## src/rtl/param_counter_pkg.sv

```systemverilog
// Shared constants, step result type and next-count function for param_counter.
// Optional feature macro: PARAM_COUNTER_PRESCALE_EN (see param_counter.sv).
package param_counter_pkg;

    localparam logic MODE_WRAP = 1'b0;
    localparam logic MODE_SAT  = 1'b1;
    localparam logic DIR_DOWN  = 1'b0;
    localparam logic DIR_UP    = 1'b1;

    // Widest counter the shared function supports; callers cast to their WIDTH.
    localparam int unsigned CALC_W = 64;

    typedef struct packed {
        logic [CALC_W-1:0] nxt;
        logic              term;
    } step_res_t;

    // Terminal test uses the pre-step count; non-terminal steps never leave [0, limit].
    function automatic step_res_t next_count(input logic [CALC_W-1:0] count,
                                             input logic [CALC_W-1:0] limit,
                                             input logic              dir,
                                             input logic              mode);
        step_res_t r;
        if (dir == DIR_UP) begin
            r.term = (count >= limit);
            if (r.term) r.nxt = (mode == MODE_SAT) ? limit : '0;
            else        r.nxt = count + CALC_W'(1);
        end else begin
            r.term = (count == '0);
            if (r.term) r.nxt = (mode == MODE_SAT) ? '0 : limit;
            else        r.nxt = count - CALC_W'(1);
        end
        return r;
    endfunction

endpackage

```

## src/rtl/counter_prescaler.sv

```systemverilog
// Step strobe generator: one strobe every PRESCALE enabled cycles.
// Only instantiated when PARAM_COUNTER_PRESCALE_EN is defined.
module counter_prescaler #(
    parameter int unsigned PRESCALE = 4
) (
    input  logic clk,
    input  logic rst,
    input  logic en,
    input  logic load,
    output logic step_c
);

    localparam int unsigned PW = (PRESCALE > 1) ? $clog2(PRESCALE) : 1;
    localparam logic [PW-1:0] LAST = PW'(PRESCALE - 1);

    logic [PW-1:0] pre;

    assign step_c = en && (pre == LAST);

    always_ff @(posedge clk) begin
        if (rst || load) begin
            pre <= '0;
        end else if (en) begin
            pre <= (pre == LAST) ? '0 : pre + PW'(1);
        end
    end

endmodule

```

## src/rtl/param_counter.sv

```systemverilog
// Up/down step counter with load, programmable limit, wrap/saturate, tc pulse, toggle and sticky ovf.
// Define PARAM_COUNTER_PRESCALE_EN to add the PRESCALE parameter and a step prescaler.
module param_counter
    import param_counter_pkg::*;
#(
    parameter int unsigned WIDTH     = 10,
    parameter int unsigned RESET_VAL = 0
`ifdef PARAM_COUNTER_PRESCALE_EN
    ,
    parameter int unsigned PRESCALE  = 4
`endif
) (
    input  logic             clk,
    input  logic             rst,
    input  logic             en,
    input  logic             load,
    input  logic [WIDTH-1:0] load_val,
    input  logic             dir,
    input  logic             mode,
    input  logic [WIDTH-1:0] limit,
    input  logic             clr_ovf,
    output logic [WIDTH-1:0] count,
    output logic             tc,
    output logic             toggle,
    output logic             ovf
);

    logic step_c;

`ifdef PARAM_COUNTER_PRESCALE_EN
    counter_prescaler #(
        .PRESCALE (PRESCALE)
    ) u_prescaler (
        .clk    (clk),
        .rst    (rst),
        .en     (en),
        .load   (load),
        .step_c (step_c)
    );
`else
    assign step_c = en;
`endif

    step_res_t        res;
    logic [WIDTH-1:0] count_nxt;
    logic             tc_nxt;
    logic             toggle_nxt;
    logic             ovf_nxt;
    logic             unused_hi;

    // Next-state: load beats step; ovf set wins over clr_ovf.
    always_comb begin
        res        = next_count(CALC_W'(count), CALC_W'(limit), dir, mode);
        count_nxt  = count;
        tc_nxt     = 1'b0;
        toggle_nxt = toggle;
        ovf_nxt    = ovf & ~clr_ovf;
        if (load) begin
            count_nxt = load_val;
        end else if (step_c) begin
            count_nxt  = WIDTH'(res.nxt);
            tc_nxt     = res.term;
            toggle_nxt = toggle ^ res.term;
            ovf_nxt    = ovf_nxt | res.term;
        end
    end

    assign unused_hi = ^res.nxt[CALC_W-1:WIDTH];

    always_ff @(posedge clk) begin
        if (rst) begin
            count  <= WIDTH'(RESET_VAL);
            tc     <= 1'b0;
            toggle <= 1'b0;
            ovf    <= 1'b0;
        end else begin
            count  <= count_nxt;
            tc     <= tc_nxt;
            toggle <= toggle_nxt;
            ovf    <= ovf_nxt;
        end
    end

endmodule

```

## config.mk

```make
export PLATFORM = asap7
export DESIGN_NAME = param_counter
export DESIGN_NICKNAME = d
export VERILOG_FILES = /design/src/rtl/param_counter_pkg.sv /design/src/rtl/counter_prescaler.sv /design/src/rtl/param_counter.sv
export SDC_FILE = /design/constraint.sdc
export NUM_CORES = 1
export LEC_CHECK = 0
export ABC_AREA = 1
export BUFFER_PORTS_ARGS = -buffer_cell BUFx2_ASAP7_75t_R
export CORE_MARGIN = 0.75
export CORE_UTILIZATION = 54
export CORNER = BC
export DETAILED_ROUTE_END_ITERATION = 10
export GPL_TIMING_DRIVEN = 0
export PLACE_DENSITY = 0.79
export SYNTH_ARGS = -nofsm -noshare
export SYNTH_HDL_FRONTEND = slang
export SYNTH_SLANG_ARGS = --single-unit
```

## constraint.sdc

```tcl
# times in ps, capacitances in fF
create_clock -name clk -period 230 [get_ports clk]
set_input_delay 46 -clock clk [delete_from_list [all_inputs] [get_ports clk]]
set_output_delay 46 -clock clk [all_outputs]
set_load 1 [all_outputs]
```

# Word level (Yosys, flattened, before mapping)

Cells that the tools add are included.

Logic and storage cells: 26
Input port bits: 27
Bits in registers: 13
Output and inout bits: 13

Add/sub/neg operators: 2
Bitwise gates (word level): 6
Reduce and logical (&&, ||, !) cells: 4
Magnitude comparators: 1
Muxes and demuxes: 9

Operators with widths:

| cell                  | number |
|---|---|
| $mux 10               | 6 |
| $mux 11               | 1 |
| $add 10x1->10 const B | 1 |
| $ge 10x10->1          | 1 |
| $logic_not 10->1      | 1 |
| $sub 10x1->10 const B | 1 |
| $not 1->1             | 3 |
| $reduce_or 3->1       | 1 |
| $mux 1                | 2 |
| $reduce_and 2->1      | 1 |
| $reduce_bool 2->1     | 1 |
| $and 1x1->1           | 1 |
| $or 1x1->1            | 1 |
| $xor 1x1->1           | 1 |

# Logic depth before layout (Yosys ltp)

Gate-level depths: netlist of the first run.

Depth in word-level cells: 6
Mapped depth: 13
Depth with buffers taken out: 11

# Least setup slack after synthesis of the first run

OpenSTA, ideal clock, no wires.

Path kind: reg2reg
Start point: register count[8]
End point: register toggle
Buffers on the path: 1
Required time: 214.8 ps
Setup time: 15.2 ps
Data arrival time: 205.0 ps
Stages on the path, launching flop included: 11
Period minus slack after synthesis: 220.2 ps
Setup slack: 9.8 ps
Cells stage by stage: DFFHQNx1 -> BUFx6f -> XOR2x2 -> AND2x4 -> NAND2x2 -> NAND2x2 -> AOI21x1 -> NAND2x2 -> NAND3x2 -> XOR2x2 -> NOR2x2

Word-level cells in the longest chain between the ends: 3
Elaborated cells between the ends (all ways): 4
Classes of those cells: 1 x order compare; 1 x mux; 1 x bitwise; 1 x reduce/logical

Ends and longest elaborated chain:

| item                                             | line                                             | source |
|---|---|---|
| from (decl)                                      | param_counter.sv:22                              | `output logic [WIDTH-1:0] count,` |
| from (signal assigned)                           | param_counter.sv:72                              | `count <= WIDTH'(RESET_VAL);` |
| from (signal assigned)                           | param_counter.sv:77                              | `count <= count_nxt;` |
| $ge 10x10->1 or $logic_not 10->1 (tied branches) | param_counter_pkg.sv:25, param_counter_pkg.sv:29 |  |
| $mux 11 *                                        | param_counter_pkg.sv:24                          | `if (dir == DIR_UP) begin` |
| $xor 1x1->1 *                                    | param_counter.sv:63                              | `toggle_nxt = toggle ^ res.term;` |
| to (signal assigned)                             | param_counter.sv:79                              | `toggle <= toggle_nxt;` |
| to (decl)                                        | param_counter.sv:24                              | `output logic toggle,` |

Mark *: on every way between the ends. The rest lies on a longest branch, timed or not.
A chain may end at the register's enable or synchronous reset.

# Final worst setup path of the first run

Start point: register count[8]
End point: register count[5]

Word-level cells in the longest chain between the ends: 5
Elaborated cells between the ends (all ways): 7
Classes of those cells: 1 x order compare; 5 x mux; 1 x reduce/logical

Ends and longest elaborated chain:

| item                                             | line                                             | source |
|---|---|---|
| $ge 10x10->1 or $logic_not 10->1 (tied branches) | param_counter_pkg.sv:25, param_counter_pkg.sv:29 |  |
| $mux 10, on equally long branches                | param_counter_pkg.sv:26, param_counter_pkg.sv:30 |  |
| $mux 11 *                                        | param_counter_pkg.sv:24                          |  |
| $mux 10 *                                        | param_counter.sv:60                              | `end else if (step_c) begin` |
| $mux 10 *                                        | param_counter.sv:58                              | `if (load) begin` |

Mark *: on every way between the ends. The rest lies on a longest branch, timed or not. The select of a mux whose other input is x is not followed.

==> key figures, run 1 <==
Worst setup path
  • CP Max Fanout: 10
  • CP startpoint kind: register
  • CP Capture Type: register
  • Register-to-register setup slack: 8 ps
  • Worst path arrival time: between 200 and 250 ps
  • Critical path type: reg -> reg
  • Slowest CP cell: DFFHQNx1
  • Most used cell, CP: OAI21x1
  • CP Cell Sequence: BUFx6f -> XOR2x2 -> AND2x4 -> NAND2x2 -> NAND2x2 -> INVx1 -> OAI21x1 -> BUFx2 -> NOR2x1 -> OAI21x1 -> OAI21x1 -> AOI21x1
  • WP data required: 254 ps
  • CP Launch Point: count[8]
  • Worst r2r src: count[8]
  • Crit-path max cell delay: about 40 ps

Cells and area
  • Most frequent cells in the layout: BUFx2 (50), INVx1 (30), AOI21x1 (30)
  • Commonest non-fill, non-tap cell in the layout: BUFx2
  • Area grow syn2layout: 21.0%
  • Share of cells above drive strength 1: 40.8%
  • Final nets: 315
  • Final non-filler cell total: 337
  • N_diodes: 0

GRT
  • Gr ovfl total: 0
  • First-pass GRT wire length: 917 µm
  • Largest net degree at the start of global routing: 11
  • GRT Util Overall: 10.3%
  • Vias in the first global route: ~2100

Pwr
  • Peak supply drop: around 3 mV
  • LEAKAGE: 20.0 nW
  • Cell area power density: between 10000 and 15000 mW/mm²
  • Total Power: between 0.3 and 0.4 mW

Logic synthesis
  • Post-synth cell types: 27
  • Yosys warnings: 1
  • Syn_nets: 264
  • Yosys reg bits: 13
  • Sequential-to-total area share from yosys stat: 14.5%
  • Syn Area/Cell: 0.111 µm²
  • Syn Inst Count: 237
  • Synthesized area: 26.2 µm²

CTS
  • Clock slew at reported path FFs: 22 ps
  • CTS root buf: BUFx2
  • H-Tree Depth: 1
  • TritonCTS buffer count: 3
  • # hold bufs at CTS: 0
  • Worst-Skew Late Latency: 33 ps
  • Clk buf depth: 2
  • Clock sink count: 13
  • CTS tree: done

Timing
  • Final period util: 96.5%
  • RSZ-0062 raised after global routing: no
  • Skew final: 2.26 ps
  • Setup total negative slack: 0 ps
  • Max_slew headroom: ~84%
  • Max Fclk: roughly 4500 MHz
  • Minimum clock period: 222 ps
  • Worst-Margin Slew: roughly 53 ps
  • Setup violators final: 0
  • Final Max Slew Viols: 0
  • Final Hold Vio Count: 0

Hold path
  • Hold Crit Class: in -> reg
  • Hold Path Origin: rst

Die
  • I/O Pins: 40
  • Initial Utilization: a little under three fifths
  • Core area: 46.7 µm²
  • Die ar.: 71.7 µm²
  • Rows: 25
  • DIE WIDTH: 8.47 µm
  • Die H: roughly 8.5 µm

Drt
  • Via density: 6.47
  • Drt wl/cell: 1.65 µm
  • Via count: between 2000 and 2500
  • Antenna Nets Post-Route: 0
  • Iter 0 DRT Violations: 31
  • Final WL: 556 µm
  • Drc violations: 0
  • DRT Pass-1 Iters: 4

Placed design
  • DP HPWL: 440 µm
  • Number of buffers added on ports: 38
  • Dpl cells: 325
  • Gpl congestion: 0.509

Flow run
  • Max Cap Viol: 0

Outcome
  • Outcome: finished, final reports clean
[Yosys cell counts (all sizes together)]
cell type	n	area [µm²]
AOI21	30	3.50
NAND2	28	2.62
MAJ	1	0.131
AO21	7	0.627
OA21	6	0.612
OAI22	3	0.437
AND3	5	0.437
NAND3	5	0.933
OR4	1	0.102
INV	34	1.55
BUF	14	1.14
OR2	5	0.437
AND4	1	0.102
XOR2	11	1.76
NOR2	28	2.74
AND2	12	1.11
DFFHQN	13	3.79
OAI21	22	2.57
AOI22	11	1.60
[worst max-delay path: cells and delay by family, from the launching register on]
| family | cells | cell delay (ps) |
|---|---|---|
| compound gates | 4 | 38 |
| simple gates | 4 | 46 |
| xor+xnor | 1 | 28 |
| buf+inv | 3 | 57 |
| flops | 1 | 41 |
[sequential cells by signal, indices dropped and copies added, names as in the netlist]
| name | count |
|---|---|
| count | 10 |
| ovf | 1 |
| tc | 1 |
| toggle | 1 |
[cells by family after synthesis]
group | after synthesis | share of synthesized area (%)
fa+ha+maj | 1 | 0.501
buf+inv | 48 | 10.2
xor+xnor | 11 | 6.73
compound gates | 79 | 35.7
simple gates | 85 | 32.4
flops | 13 | 14.5
[what timing repair did]
| action | CTS | global route |
|---|---|---|
| endpoints found under the setup margin | 7 | 6 |
| resized for setup | 3 | 3 |
| pin swaps | 0 | 1 |
| setup buffers | 2 | 6 |
[layer usage]
metal	wire, µm	vias to the layer above	global-route usage [%]
M1	-	869	-
M2	215	1152	23.9
M3	277	133	21.4
M4	46	28	1.92
M5	17	0	2.46
M6	0	0	0
M7	0	-	0
[worst paths after layout]
check,endpoint,cells past startpoint
setup / recovery,count[5],12
hold / removal,toggle,2
setup reg to reg,count[5],12
hold reg to reg,ovf,2
[power by group]
group | internal, mW | total, mW | switching [mW]
Combinational | 0.0880 | 0.205 | 0.117
Sequential | 0.0927 | 0.0979 | 0.00525
Clock | 0.0469 | 0.0815 | 0.0346
[area by class of cell]
type | count | area (µm²)
Clock buffer | 4 | 0.452
Tap cell | 50 | 1.46
Timing Repair Buffer | 46 | 3.47
Buffer | 14 | 1.15
Fill cell | 277 | 14.9
Inverter | 34 | 1.56
Sequential cell | 13 | 3.83
Multi-Input combinational cell | 176 | 19.8
[through the flow]
stage	worst slack, ps	cell area [µm²]	utilization, %	hold slack (ps)
after global placement	-14.3	30.4	65.2	52.5
after detailed placement	-14.3	30.4	65.2	52.8
after floorplan	9.81	26.2	-	50.0
after global routing	1.11	31.7	68.0	23.2
after CTS	0.302	31.1	66.8	24.1
final	8.13	31.7	68.0	24.6
No activity file was read; power rests on OpenSTA's default activity.
==> inputs of run 2 (changes only) <==
--- a/config.mk
+++ b/config.mk
@@ -8,11 +8,11 @@
 export ABC_AREA = 1
 export BUFFER_PORTS_ARGS = -buffer_cell BUFx2_ASAP7_75t_R
 export CORE_MARGIN = 0.75
-export CORE_UTILIZATION = 54
+export CORE_UTILIZATION = 57
 export CORNER = BC
 export DETAILED_ROUTE_END_ITERATION = 10
 export GPL_TIMING_DRIVEN = 0
-export PLACE_DENSITY = 0.79
+export PLACE_DENSITY = 0.83
 export SYNTH_ARGS = -nofsm -noshare
 export SYNTH_HDL_FRONTEND = slang
 export SYNTH_SLANG_ARGS = --single-unit
==> run 2 against run 1 <==
  * Critical path depth stayed put
  * Sequential share of layout area is essentially flat
  * Worst setup slack got worse by 0.76 ps
  * Critical endpoint unchanged
  * Via count shrank 2.4%
  * Utilization is 4.3 points higher
  * Clock-buffer cell count is the same
  * Wire length decreased by 1.8%
  * Global-route usage hardly changed
  * First-iteration DRC count down 39%
  * Fmax is 0.34% lower
==> key figures, run 2 (synthesis results as in run 1) <==
Outcome
  • Outcome: finished, final reports clean

Drt
  • Drt wl/cell: 1.63 µm
  • Via density: ~6.4
  • Antenna Nets Post-Route: 0
  • Drc violations: 0
  • Final WL: approximately 550 µm
  • Via count: roughly 2100
  • DRT Pass-1 Iters: 3
  • Iter 0 DRT Violations: 19

Timing
  • Skew final: approximately 2.0 ps
  • Worst-Margin Slew: 52.2 ps
  • Setup violators final: 0
  • Final Hold Vio Count: 0
  • Final period util: 96.8%
  • Final Max Slew Viols: 0
  • Max Fclk: 4490 MHz
  • Minimum clock period: ~220 ps
  • RSZ-0062 raised after global routing: no
  • Max_slew headroom: 83.7%

Placed design
  • DP Area: ~30 µm²
  • DP HPWL: 425 µm
  • Number of buffers added on ports: 38
  • Gpl congestion: 0.515

Worst setup path
  • CP startpoint kind: register
  • Critical path type: reg -> reg
  • Register-to-register setup slack: 7 ps
  • WP data required: 253 ps
  • Worst r2r src: count[8]
  • CP Launch Point: count[8]
  • Worst path arrival time: 246 ps
  • R2r endpoint: count[5]
  • Worst Setup EP: count[5]
  • Worst Reg2Reg Path Length in Cells: 12
  • CP Max Fanout: 10
  • CP Capture Type: register

GRT
  • Vias in the first global route: 2074
  • First-pass GRT wire length: 884 µm
  • M3 Resource Use GR: a little over a fifth
  • M4 Use GR: 2.21%
  • Most used routing layer: M2
  • Gr ovfl total: 0
  • GR Layer Usage M2: 23.2%
  • Largest net degree at the start of global routing: 11
  • GRT Util Overall: 10.3%

Die
  • Rows: 24
  • Die ar.: 68.5 µm²
  • DIE WIDTH: 8.28 µm
  • Core area: 43.7 µm²
  • Initial Utilization: 59.9%
  • Die H: 8.28 µm
  • I/O Pins: 40

Pwr
  • Peak supply drop: between 2 and 3 mV
  • LEAKAGE: 20.0 nW
  • Total Power: 0.384 mW
  • Cell area power density: 12100 mW/mm²

Cells and area
  • Final core occ: 72.3%
  • Max FFs per register: 10
  • N_diodes: 0
  • Final instance area: 31.6 µm²
  • Commonest non-fill, non-tap cell in the layout: BUFx2
  • Final nets: between 300 and 400
  • Share of cells above drive strength 1: around two fifths
  • Largest reg by FF count: count
  • Area grow syn2layout: 20.7%
  • Fill cells: ~250
  • Most frequent cells in the layout: BUFx2 (51), INVx1 (30), AOI21x1 (30)

CTS
  • CTS root buf: BUFx2
  • TritonCTS buffer count: 3
  • Clock sink count: 13
  • Clk buf depth: 2
  • CTS tree: done
  • H-Tree Depth: 1
  • Worst-Skew Late Latency: 33 ps
  • # hold bufs at CTS: 0
  • Clock slew at reported path FFs: 21 ps

Hold path
  • Hold Crit Class: in -> reg

Flow run
  • Max Cap Viol: 0
-- run 2: changes by cell type in the layout (fill, tap and decap cells not counted) --
cell	before	now
BUFx2	50	51
BUFx3	12	11
DFFHQNx1	10	11
DFFHQNx2	3	2
-- run 2: stage by stage --
stage | setup TNS (ps) | hold slack [ps] | worst slack [ps] | std cells
6_report | 0 | 25.0 | 7.36 | 335
5_1_grt | 0 | 24.0 | 0.169 | 335
4_1_cts | 0 | 24.9 | 0.962 | 329
3_5_place_dp | -56.0 | 52.7 | -14.8 | 323
3_3_place_gp | -54.2 | 52.4 | -14.1 | 323
2_1_floorplan | 0 | 50.0 | 9.81 | 237
-- run 2: repair_timing --
item                                    in CTS  in global routing
pin swaps                                    0                  1
endpoints found under the setup margin       7                  6
resized for setup                            3                  1
setup buffers                                2                  6
-- run 2: where the power goes --
group          internal [mW]  switching, mW
registers             0.0925        0.00540
clock network         0.0469         0.0344
logic                 0.0878          0.117
-- run 2: critical path: stages (launching register included) --
cell and delay, ps:
DFFHQNx1 41, BUFx6f 16, XOR2x2 28, AND2x4 15
NAND2x2 7, NAND2x2 9, INVx1 9, OAI21x1 8
BUFx2 32, NOR2x1 15, OAI21x1 12, OAI21x1 9
AOI21x1 9
-- run 2: final cells by class --
| type | count | area [µm²] | share of cell area [%] |
|---|---|---|---|
| multi-input cells | 176 | 19.8 | 62.6 |
| flip-flops and latches | 13 | 3.82 | 12.1 |
| inverters | 34 | 1.56 | 4.93 |
| well taps | 48 | 1.40 | 4.43 |
| plain buffers | 14 | 1.14 | 3.60 |
| clock buffers | 4 | 0.452 | 1.43 |
| repair buffers | 46 | 3.47 | 11.0 |
-- run 2: how the worst min path moves through the flow --
stage           startpoint       end  slack (ps)  cells past startpoint
6_report               rst    toggle          25                      2
5_1_grt                rst    toggle          24                      2
4_1_cts                rst    toggle          25                      2
3_5_place_dp           ovf       ovf          53                      2
3_3_place_gp           ovf       ovf          52                      2
2_1_floorplan  load_val[1]  count[1]          50                      2
-- run 2: routing by layer --
metal,routed length [µm],share of wire [%]
M7,0,0
M6,0,0
M5,19,3.5
M4,50,9.2
M3,262,48
M2,214,39
